**config.mk**
```make
export PLATFORM = asap7
export DESIGN_NAME = fir_coeff_loader
export DESIGN_NICKNAME = d
export VERILOG_FILES = /design/src/rtl/fir_coeff_loader.sv
export SDC_FILE = /design/constraint.sdc
export NUM_CORES = 1
export LEC_CHECK = 0
export BUFFER_PORTS_ARGS = -buffer_cell BUFx4_ASAP7_75t_R
export CORE_MARGIN = 1.2
export CORE_UTILIZATION = 40
export CORNER = TC
export CTS_CLUSTER_SIZE = 8
export DETAILED_ROUTE_END_ITERATION = 10
export GPL_ROUTABILITY_DRIVEN = 0
export GPL_TIMING_DRIVEN = 0
export PLACE_DENSITY = 0.54
export RECOVER_POWER = 100
export SYNTH_ARGS = -nofsm -noshare
export SYNTH_HDL_FRONTEND = slang
export SYNTH_SLANG_ARGS = --single-unit
```
**constraint.sdc**
```tcl
# times in ps, capacitances in fF
create_clock -name clkfir -period 1020 [get_ports clkfir]
set_input_delay 153 -clock clkfir [delete_from_list [all_inputs] [get_ports clkfir]]
set_output_delay 153 -clock clkfir [all_outputs]
set_load 2 [all_outputs]
```
**src/rtl/fir_coeff_loader.sv**
```systemverilog
// Coefficient bank plus reload sequencer that streams NUM_TAPS words into the FIR reload channel.
// Optional readback port: define FIR_COEFF_READBACK_EN.
module fir_coeff_loader #(
  parameter int NUM_TAPS = 16,
  parameter int COEFF_W  = 16,
  parameter int ADDR_W   = 6
) (
  input  logic               clkfir,
  input  logic               reset,
  input  logic               coeff_wen,
  input  logic [ADDR_W-1:0]  coeff_waddr,
  input  logic [COEFF_W-1:0] coeff_wdata,
  input  logic               reload_start,
  output logic               reload_valid,
  input  logic               reload_ready,
  output logic               reload_last,
  output logic [COEFF_W-1:0] reload_coeff,
  output logic               busy,
  output logic               done,
  output logic               wr_err
`ifdef FIR_COEFF_READBACK_EN
  ,
  input  logic [ADDR_W-1:0]  coeff_raddr,
  output logic [COEFF_W-1:0] coeff_rdata
`endif
);

  localparam int IDX_W = (NUM_TAPS > 1) ? $clog2(NUM_TAPS) : 1;
  localparam logic [IDX_W-1:0]  LAST_IDX  = IDX_W'(NUM_TAPS - 1);
  localparam logic [ADDR_W:0]   TAPS_EXT  = (ADDR_W + 1)'(NUM_TAPS);

  typedef enum logic [1:0] {S_IDLE, S_STREAM, S_DONE} state_t;

  state_t             state;
  logic [IDX_W-1:0]   idx;
  logic [IDX_W-1:0]   next_idx;
  logic [COEFF_W-1:0] bank [NUM_TAPS];

  logic               idle;
  logic               waddr_ok;
  logic               wr_accept;
  logic               start_accept;
  logic               rejects;
  logic [IDX_W-1:0]   widx;
  logic [COEFF_W-1:0] first_word;

  assign idle         = (state == S_IDLE);
  assign waddr_ok     = ({1'b0, coeff_waddr} < TAPS_EXT);
  assign wr_accept    = coeff_wen && idle && waddr_ok;
  assign start_accept = reload_start && idle;
  assign rejects      = (coeff_wen && !wr_accept) || (reload_start && !idle);
  assign widx         = coeff_waddr[IDX_W-1:0];
  assign next_idx     = idx + 1'b1;
  // A write landing on tap 0 in the start cycle must reach the first word.
  assign first_word   = (wr_accept && (widx == '0)) ? coeff_wdata : bank[0];

  always_ff @(posedge clkfir or posedge reset) begin
    if (reset) begin
      for (int i = 0; i < NUM_TAPS; i++) bank[i] <= '0;
    end else if (wr_accept) begin
      bank[widx] <= coeff_wdata;
    end
  end

  always_ff @(posedge clkfir or posedge reset) begin
    if (reset) begin
      state        <= S_IDLE;
      idx          <= '0;
      reload_valid <= 1'b0;
      reload_last  <= 1'b0;
      reload_coeff <= '0;
      busy         <= 1'b0;
      done         <= 1'b0;
      wr_err       <= 1'b0;
    end else begin
      done <= 1'b0;
      // An accepted start clears the sticky error, but a write rejected in the same cycle still counts.
      if (start_accept) begin
        wr_err <= rejects;
      end else if (rejects) begin
        wr_err <= 1'b1;
      end
      case (state)
        S_IDLE: begin
          if (reload_start) begin
            state        <= S_STREAM;
            idx          <= '0;
            reload_coeff <= first_word;
            reload_valid <= 1'b1;
            reload_last  <= (NUM_TAPS == 1);
            busy         <= 1'b1;
          end
        end
        S_STREAM: begin
          if (reload_ready) begin
            if (idx == LAST_IDX) begin
              state        <= S_DONE;
              reload_valid <= 1'b0;
              reload_last  <= 1'b0;
              done         <= 1'b1;
            end else begin
              idx          <= next_idx;
              reload_coeff <= bank[next_idx];
              reload_last  <= (next_idx == LAST_IDX);
            end
          end
        end
        S_DONE: begin
          busy  <= 1'b0;
          state <= S_IDLE;
        end
        default: state <= S_IDLE;
      endcase
    end
  end

`ifdef FIR_COEFF_READBACK_EN
  logic raddr_ok;
  assign raddr_ok = ({1'b0, coeff_raddr} < TAPS_EXT);

  always_ff @(posedge clkfir or posedge reset) begin
    if (reset) begin
      coeff_rdata <= '0;
    end else begin
      coeff_rdata <= raddr_ok ? bank[coeff_raddr[IDX_W-1:0]] : '0;
    end
  end
`endif

endmodule

```
==> results of run 1 <==
per-stage QoR:
stage / utilization (%) / total power, mW
3_3_place_gp: 44.8 / 0.873
2_1_floorplan: - / 0.760
4_1_cts: 47.8 / 1.28
5_1_grt: 47.3 / 1.32
3_5_place_dp: 45.2 / 0.866
6_report: 47.3 / 1.28
sequential cells by signal, indices dropped and copies added (netlist names):
signal	flops
reload_last	1
reload_coeff	16
done	1
idx	4
wr_err	1
state	2
bank	256
reload_valid	1
busy	1
cell usage after synthesis, types with 4 or more instances:
cell,number
AND2x2,57
AND3x1,5
AO21x1,71
AO32x1,5
BUFx2,88
BUFx3,18
BUFx6f,10
DFFASRHQNx1,283
INVx1,73
NAND2x1,301
OA211x2,34
OA21x2,279
OA222x2,48
OA22x2,5
OAI22x1,21
OR2x2,6
OR3x1,34
OR4x1,7
OR4x2,4
report_power, final:
part / internal (mW) / switching (mW) / total [mW] / leakage (nW)
sequential: 0.356 / 0.0267 / 0.383 / 57.4
combinational: 0.218 / 0.263 / 0.481 / 131
clock: 0.270 / 0.145 / 0.415 / 20.9
final cells by class:
cell class	count	area share, %
flip-flops and latches	283	43.7
multi-input cells	899	37.0
clock buffers	43	5.32
tie cells	283	5.04
plain buffers	116	3.51
repair buffers	51	2.06
well taps	168	2.00
inverters	74	1.32
clock inverters	2	0.0950
cells by family after synthesis:
kind of cell,Yosys count
buf+inv,190
flops,283
other cells,1
xor+xnor,2
simple gates,423
compound gates,474
final timing paths:
| check | startpoint | end | slack (ps) | depth (start not counted) |
|---|---|---|---|---|
| hold reg to reg | reload_coeff[9] | reload_coeff[9] | 67 | 1 |
| hold / removal | reload_coeff[9] | reload_coeff[9] | 67 | 1 |
| setup reg to reg | state[0] | bank[99] | 613 | 7 |
| max in group clkfir | state[0] | bank[99] | 613 | 7 |
| setup / recovery | reset | bank[199] | 395 | 5 |
| min in group asynchronous | reset | bank[140] | 142 | 2 |
metal layers:
| metal | global-route usage (%) | vias up |
|---|---|---|
| M7 | 0 | - |
| M6 | 0 | 0 |
| M5 | 1.89 | 2 |
| M4 | 2.46 | 102 |
| M3 | 22.4 | 877 |
| M2 | 28.6 | 9224 |
| M1 | - | 5168 |
critical path: cells and delay by family:
kind	cells	cell delay, ps
buffers and inverters	5	516
==> results.toml, run 1 <==
[route]
drt_iter0_markers = 383
dr_wl_m3_mm = 2.95
wl_m4_um = 541
antenna_left = 0
firstDrtPassIters = 4
avgRoutedWirePerCell_um = 3.20
vias = 15373
wl_m2_mm = 2.53
via_per_inst = 8.01
drc_errors = 0
wirelength_mm = 6.13

[place]
numPortBuffers = 46
dpl.hpwl_mm = 4.34
dp_cells = 1874
place_area_um2 = 235
place_ws_ps = 573

[yosys]
syn_inst = 1373
ys_ff_latch = 283
synthArstFlopShare_pct = 100
synth_flop_cell = "DFFASRHQNx1"
ys_seq_area_share_pct = 50.9
yosys_warnings = 1
synth.distinct_cells = 34
yosys-top-cells-area = "DFFASRHQNx1 (51%), OA21x2 (14%), NAND2x1 (12%)"
synthAdderAreaFrac_pct = 0
synth_comb_area_leader = "compound AO/OA/AOI/OAI gates"
synth_top_cell_by_area = "DFFASRHQNx1"
yosys.area_share.xor_xnor_pct = 0.152
synth-simple-area-share_pct = 17.8
synth_top_cell_area_share_pct = 50.9
synth_compound_area_share_pct = 25.1
syn_area_um2 = 211
avgSynthCellArea_um2 = 0.154

[worst_setup_path]
critical_path.cell_chain = "BUFx4 > INVx1 > BUFx2 > BUFx2 > BUFx2"
timing.setup.critical_path_class = "in2async"
critPathRequiredTime_ps = 1133
slowest_delay_ps = 134
arrival_ps = 738
worst_setup_path_end_kind = "async pin"
crit_top_cell = "BUFx2"
worstPathMaxFanout = 52
crit_path_top_delay_cell = "BUFx2"
start_kind = "primary input"

[global_route]
grt_max_degree = 58
grt_pass1_wl_mm = 8.71
grt_pass1_vias = 12960
grt_use_total_pct = 11.3
grt_overflow = 0

[timing]
fmax_mhz = 1600
holdWs_ps = 66.6
period_minus_slack_ps = 625
tightest_slew_ps = 292
fin_skew_ps = 8.87
final-hold-violation-count = 0
finalCritPeriodShare_pct = 61.3
tns_ps = 0
max_slew_margin_pct = 8.85
postLayoutSetupSlackWorst_ps = 395
setup_violations = 0
grt_setup_unrepaired = "no"
drv_slew = 0

[clock_tree]
cts_resized = 0
cts_buffer_depth = 3
cts_hold_buf = 0
clkTransAtPathRegs_ps = 10
clkLatencyLatePin_ps = 94
htreeDepth = 2
cts_tree = "done"
clock_sinks = 283
cts_root_buf = "BUFx8"
postCtsSetupBuffers = 0
cts_inserted_buffers = 41

[layout]
syn_to_final_growth_pct = 16.4
n_fill_cell = 2676
final_cell_mix = "NAND2x1 (301), DFFASRHQNx1 (283), TIEHIx1 (283)"
multi_input_area_um2 = 90.7
seq_area_um2 = 107
finalInstanceArea_um2 = 245
antenna_cells = 0
instances_no_fill = 1919
drive_above_1_share_pct = 36.9
final_nets = 1776
final_common_cell = "NAND2x1"

[floorplan]
fp.dieW_um = 25.4
die_h_um = 25.4
dieArea_um2 = 643
design.portCount = 48
initial_core_util_pct = 40.6
row_count = 84
core_area_um2 = 519

[min_path]
hold_path_class = "reg2reg"

[pwr]
leakage_nw = 209
peakVddDrop_v = 0.00163
power_density_nw_per_um2 = 5210

[status]
status = "completed"

[job]
drv_cap = 0
(Power assumes the default switching activity.)
==> run 2, diff against run 1 <==
Settings changed: PLACE_DENSITY 0.54 to 0.56.
Clock period 1020 ps to 556 ps, I/O delays scaled along.
==> run 2 against run 1 <==
  * The flow now finishes with violations (max-capacitance violations, max-slew violations)
  * First-iteration DRC count down 5.2%
  * Wire length shrank 2.4%
  * Setup slack worse by 280 ps
  * Non-clock buffer count fell by 1
  * Critical path depth shrank 1
  * Hold slack worse by 49 ps
  * Die area stayed put
  * Final cell count barely moved
  * Sequential cell count is the same
==> results.toml, run 2 (synthesis results as in run 1) <==
[status]
status = "complete, but fails checks"
violations = "max-capacitance violations, max-slew violations"

[timing]
drv_slew = 249
tightest_slew_ps = 558
max_slew_margin_pct = -74.3
grt_setup_unrepaired = "no"
period_minus_slack_ps = 445
fmax_mhz = 2250
holdWs_ps = 17.6
fin_skew_ps = 8.49
setup_violations = 0
final-hold-violation-count = 0
finalCritPeriodShare_pct = 80.0

[route]
wl_m4_um = 598
wirelength_mm = 5.99
antenna_left = 0
dr_wl_m3_mm = 2.91
avgRoutedWirePerCell_um = 3.12
drt_iter0_markers = 363
firstDrtPassIters = 4
drc_errors = 0
vias = 15286
via_per_inst = 7.97
wl_m2_mm = 2.36

[layout]
seq_area_um2 = 107
n_fill_cell = 2713
syn_to_final_growth_pct = 16.4
reg_top3 = "bank: 256 flops, reload_coeff: 16 flops, idx: 4 flops"
multi_input_area_um2 = 90.7
final_common_cell = "NAND2x1"
drive_above_1_share_pct = 36.9
final_cell_mix = "NAND2x1 (301), DFFASRHQNx1 (283), TIEHIx1 (283)"
instances_no_fill = 1918
antenna_cells = 0
top_register = "bank"
final_nets = 1775
largest_reg_flops = 256

[floorplan]
fp.dieW_um = 25.4
dieArea_um2 = 643
row_count = 84
design.portCount = 48
core_area_um2 = 519
die_h_um = 25.4
initial_core_util_pct = 40.6

[pwr]
clockPowerShare_pct = 32.5
pwr-share-seq_pct = 30.1
peakVddDrop_v = 0.00316
finalPower_mw = 2.34
p_int_mw = 1.55
power_density_nw_per_um2 = 9540
leakage_nw = 209
p_sw_share_pct = 33.8
pwr-share-comb_pct = 37.4
p_sw_mw = 0.792

[global_route]
grt_overflow = 0
grt_pass1_wl_mm = 8.64
grt_max_degree = 94
grt_use_total_pct = 11.1
grt_pass1_vias = 13259

[worst_setup_path]
reg2reg_to = "reload_coeff[2]"
critPathRequiredTime_ps = 670
slowest_delay_ps = 199
worst_setup_path_end_kind = "async pin"
timing.setup.critical_path_class = "in2async"
reg2reg_depth = 8
critical_path.cell_chain = "BUFx2 > BUFx4 > INVx1 > BUFx2"
worstPathMaxFanout = 69
worst-r2r-setup-slack_ps = 124
arrival_ps = 559
start_kind = "primary input"
path_delay_family = "buffers and inverters"
crit_path_top_delay_cell = "INVx1"
rr_startpoint = "idx[0]"
crit_top_cell = "BUFx2"
critical_path_buf_inv_count = 4

[min_path]
holdPathEnd = "state[1]"
min_path_cells = 2
hold_start = "reload_ready"
hold_path_class = "in2reg"

[place]
dp_cells = 1872
numPortBuffers = 46
dpl.hpwl_mm = 4.28

[clock_tree]
clkTransAtPathRegs_ps = 10
clock_sinks = 283
cts_tree = "done"
clkLatencyLatePin_ps = 95
cts_buffer_depth = 3
cts_inserted_buffers = 41
htreeDepth = 2
cts_root_buf = "BUFx8"

[job]
drv_cap = 1
-- run 2: changes by cell type in the layout (fill, tap and decap cells not counted), sizes merged --
cell	change
BUF	-1
-- run 2: cell type report --
| cell class | instances | area share [%] |
|---|---|---|
| clock inverters | 2 | 0.0951 |
| inverters | 74 | 1.32 |
| repair buffers | 50 | 2.04 |
| multi-input cells | 899 | 37.0 |
| flip-flops and latches | 283 | 43.7 |
| plain buffers | 116 | 3.50 |
| clock buffers | 43 | 5.32 |
| tie cells | 283 | 5.04 |
| well taps | 168 | 2.00 |
-- run 2: worst max-delay path by stage --
| stage | from | end | depth (start not counted) |
|---|---|---|---|
| 6_report | reset | bank[39] | 4 |
| 3_5_place_dp | idx[0] | reload_coeff[2] | 8 |
| 3_3_place_gp | reset | bank[55] | 2 |
| 5_1_grt | reset | bank[52] | 4 |
| 2_1_floorplan | reset | bank[0] | 1 |
| 4_1_cts | idx[0] | reload_coeff[2] | 8 |
-- run 2: per-layer routing --
metal / share of wire [%] / GRT usage (%)
M2: 39 / 27.6
M7: 0 / 0
M4: 10 / 2.58
M5: 1.9 / 1.79
M3: 49 / 22.3
M6: 0 / 0
-- run 2: metrics by stage --
stage	area, µm²	util, %	TNS (ps)	worst slack (ps)
finish	245	47.3	0	111
global placement	233	44.8	-17439	-86.6
floorplan	223	-	0	89.3
CTS	247	47.6	0	164
global route	245	47.3	0	79.9
detailed placement	234	45.1	0	169
-- run 2: timing repair --
action | CTS | global route
hold buffers | 0 | 1
resized for setup | 0 | 0
hold endpoints to repair | 0 | 1
setup buffers | 0 | 0
setup endpoints to repair | 0 | 0
-- run 2: power by group through the flow --
| stage | Clock, mW | Sequential [mW] | Combinational, mW |
|---|---|---|---|
| final | 0.762 | 0.704 | 0.876 |
| after global routing | 0.792 | 0.708 | 0.907 |
| after CTS | 0.768 | 0.701 | 0.874 |
| after detailed placement | 0 | 0.710 | 0.872 |
| after global placement | 0 | 0.719 | 0.867 |
| after floorplan | 0 | 0.709 | 0.678 |
==> run 3, diff against run 2 <==
Settings changed: PLACE_DENSITY 0.56 to 0.54.
Clock period 556 ps to 460 ps, I/O delays scaled along.
==> run 3 against run 2 <==
  * The flow finishes with violations (max-slew violations)
  * Combinational power up 22%
  * Setup slack worse by 71 ps
  * Non-clock buffer count up 1
  * Power up 21%
  * Via count up 0.94%
  * Die area unchanged
  * Sequential share of layout area about the same
  * Global-route usage up 0.16 points
  * Sequential power up 21%
  * Clock power up 21%
  * Final cell count about the same
  * Hold slack worse by 11 ps
  * Largest cell class unchanged
==> results.toml, run 3 (synthesis results as in run 1) <==
[status]
status = "complete, but fails checks"
violations = "max-slew violations"

[job]
drv_cap = 0

[floorplan]
core_area_um2 = 519
die_h_um = 25.4
initial_core_util_pct = 40.6
design.portCount = 48
fp.dieW_um = 25.4
row_count = 84
dieArea_um2 = 643

[clock_tree]
cts_buffer_depth = 3
clkTransAtPathRegs_ps = 10
postCtsSetupBuffers = 0
clock_sinks = 283
htreeDepth = 2
cts_tree = "done"
cts_resized = 0
clkLatencyLatePin_ps = 94
cts_inserted_buffers = 41
cts_root_buf = "BUFx8"
cts_hold_buf = 2

[route]
antenna_left = 0
vias = 15429
wl_m4_um = 569
drc_errors = 0
avgRoutedWirePerCell_um = 3.16
wl_m2_mm = 2.52
firstDrtPassIters = 4
wirelength_mm = 6.07
drt_iter0_markers = 355
via_per_inst = 8.04
dr_wl_m3_mm = 2.87

[timing]
holdWs_ps = 6.71
fin_skew_ps = 8.80
period_minus_slack_ps = 420
max_slew_margin_pct = -35.5
finalCritPeriodShare_pct = 91.3
setup_violations = 0
grt_setup_unrepaired = "no"
final-hold-violation-count = 0
tightest_slew_ps = 434
postLayoutSetupSlackWorst_ps = 40.2
fmax_mhz = 2380
drv_slew = 145

[layout]
final_nets = 1776
final_common_cell = "NAND2x1"
utilization_pct = 47.3
largest_reg_flops = 256
finalInstanceArea_um2 = 246
reg_top3 = "bank: 256 flops, reload_coeff: 16 flops, idx: 4 flops"
seq_area_um2 = 107
antenna_cells = 0
top_register = "bank"
drive_above_1_share_pct = 37.0
multi_input_area_um2 = 90.7
syn_to_final_growth_pct = 16.5
final_cell_mix = "NAND2x1 (301), DFFASRHQNx1 (283), TIEHIx1 (283)"
instances_no_fill = 1919
n_fill_cell = 2682

[min_path]
hold_path_class = "in2async"

[pwr]
power_density_nw_per_um2 = 11600
pwr-share-seq_pct = 29.9
p_int_mw = 1.87
pwr-share-comb_pct = 37.6
clockPowerShare_pct = 32.5
leakage_nw = 209
p_sw_mw = 0.967
peakVddDrop_v = 0.00297
p_sw_share_pct = 34.1

[place]
dp_cells = 1872
numPortBuffers = 46
dpl.hpwl_mm = 4.31
place_area_um2 = 234
place_ws_ps = 79.4

[global_route]
grt_use_total_pct = 11.3
grt_pass1_vias = 12974
grt_pass1_wl_mm = 8.71
grt_max_degree = 90
grt_overflow = 0

[worst_setup_path]
reg2reg_to = "bank[116]"
start_kind = "flip-flop"
rr_startpoint = "state[0]"
worstPathMaxFanout = 10
reg2reg_depth = 7
arrival_ps = 489
critPathRequiredTime_ps = 529
worst_setup_path_end_kind = "flip-flop"
worst-r2r-setup-slack_ps = 40
timing.setup.critical_path_class = "reg2reg"
==> run 3: power by group through the flow <==
| stage | combinational, mW | sequential (mW) | clock (mW) |
|---|---|---|---|
| 2_1_floorplan | 0.819 | 0.857 | 0 |
| 3_3_place_gp | 1.05 | 0.869 | 0 |
| 3_5_place_dp | 1.06 | 0.858 | 0 |
| 4_1_cts | 1.06 | 0.847 | 0.931 |
| 5_1_grt | 1.11 | 0.854 | 0.958 |
| 6_report | 1.07 | 0.850 | 0.922 |
==> run 3: layer usage <==
layer	global-route usage, %	share of wire (%)
M7	0	0
M5	1.97	1.9
M6	0	0
M2	28.8	41
M3	22.0	47
M4	2.54	9.4
==> run 3: critical path, cell delays in order (launching register included) <==
cell and delay (ps):
DFFASRHQNx1 81, NAND2x2 21, OR5x1 73, BUFx2 45, OR4x1 64, BUFx2 55
NAND2x1 20, OA21x2 24
==> run 3: final cells by class <==
class / count / area share [%]
plain buffers: 116 / 3.50
clock buffers: 43 / 5.32
clock inverters: 2 / 0.0950
inverters: 74 / 1.36
multi-input cells: 899 / 36.9
flip-flops and latches: 283 / 43.7
well taps: 168 / 1.99
tie cells: 283 / 5.04
repair buffers: 51 / 2.07
==> run 3: through the flow <==
step	setup TNS, ps	total power [mW]
after floorplan	0	1.68
after global placement	-42420	1.92
after detailed placement	0	1.92
after CTS	0	2.84
after global routing	0	2.92
final	0	2.84
==> run 3: worst max path at each step <==
| stage | cells after the start | from | endpoint |
|---|---|---|---|
| 5_1_grt | 7 | state[0] | bank[116] |
| 4_1_cts | 8 | idx[0] | reload_coeff[11] |
| 3_5_place_dp | 8 | idx[0] | reload_coeff[0] |
| 3_3_place_gp | 2 | reset | bank[54] |
| 2_1_floorplan | 1 | reset | bank[0] |
| 6_report | 7 | state[0] | bank[116] |
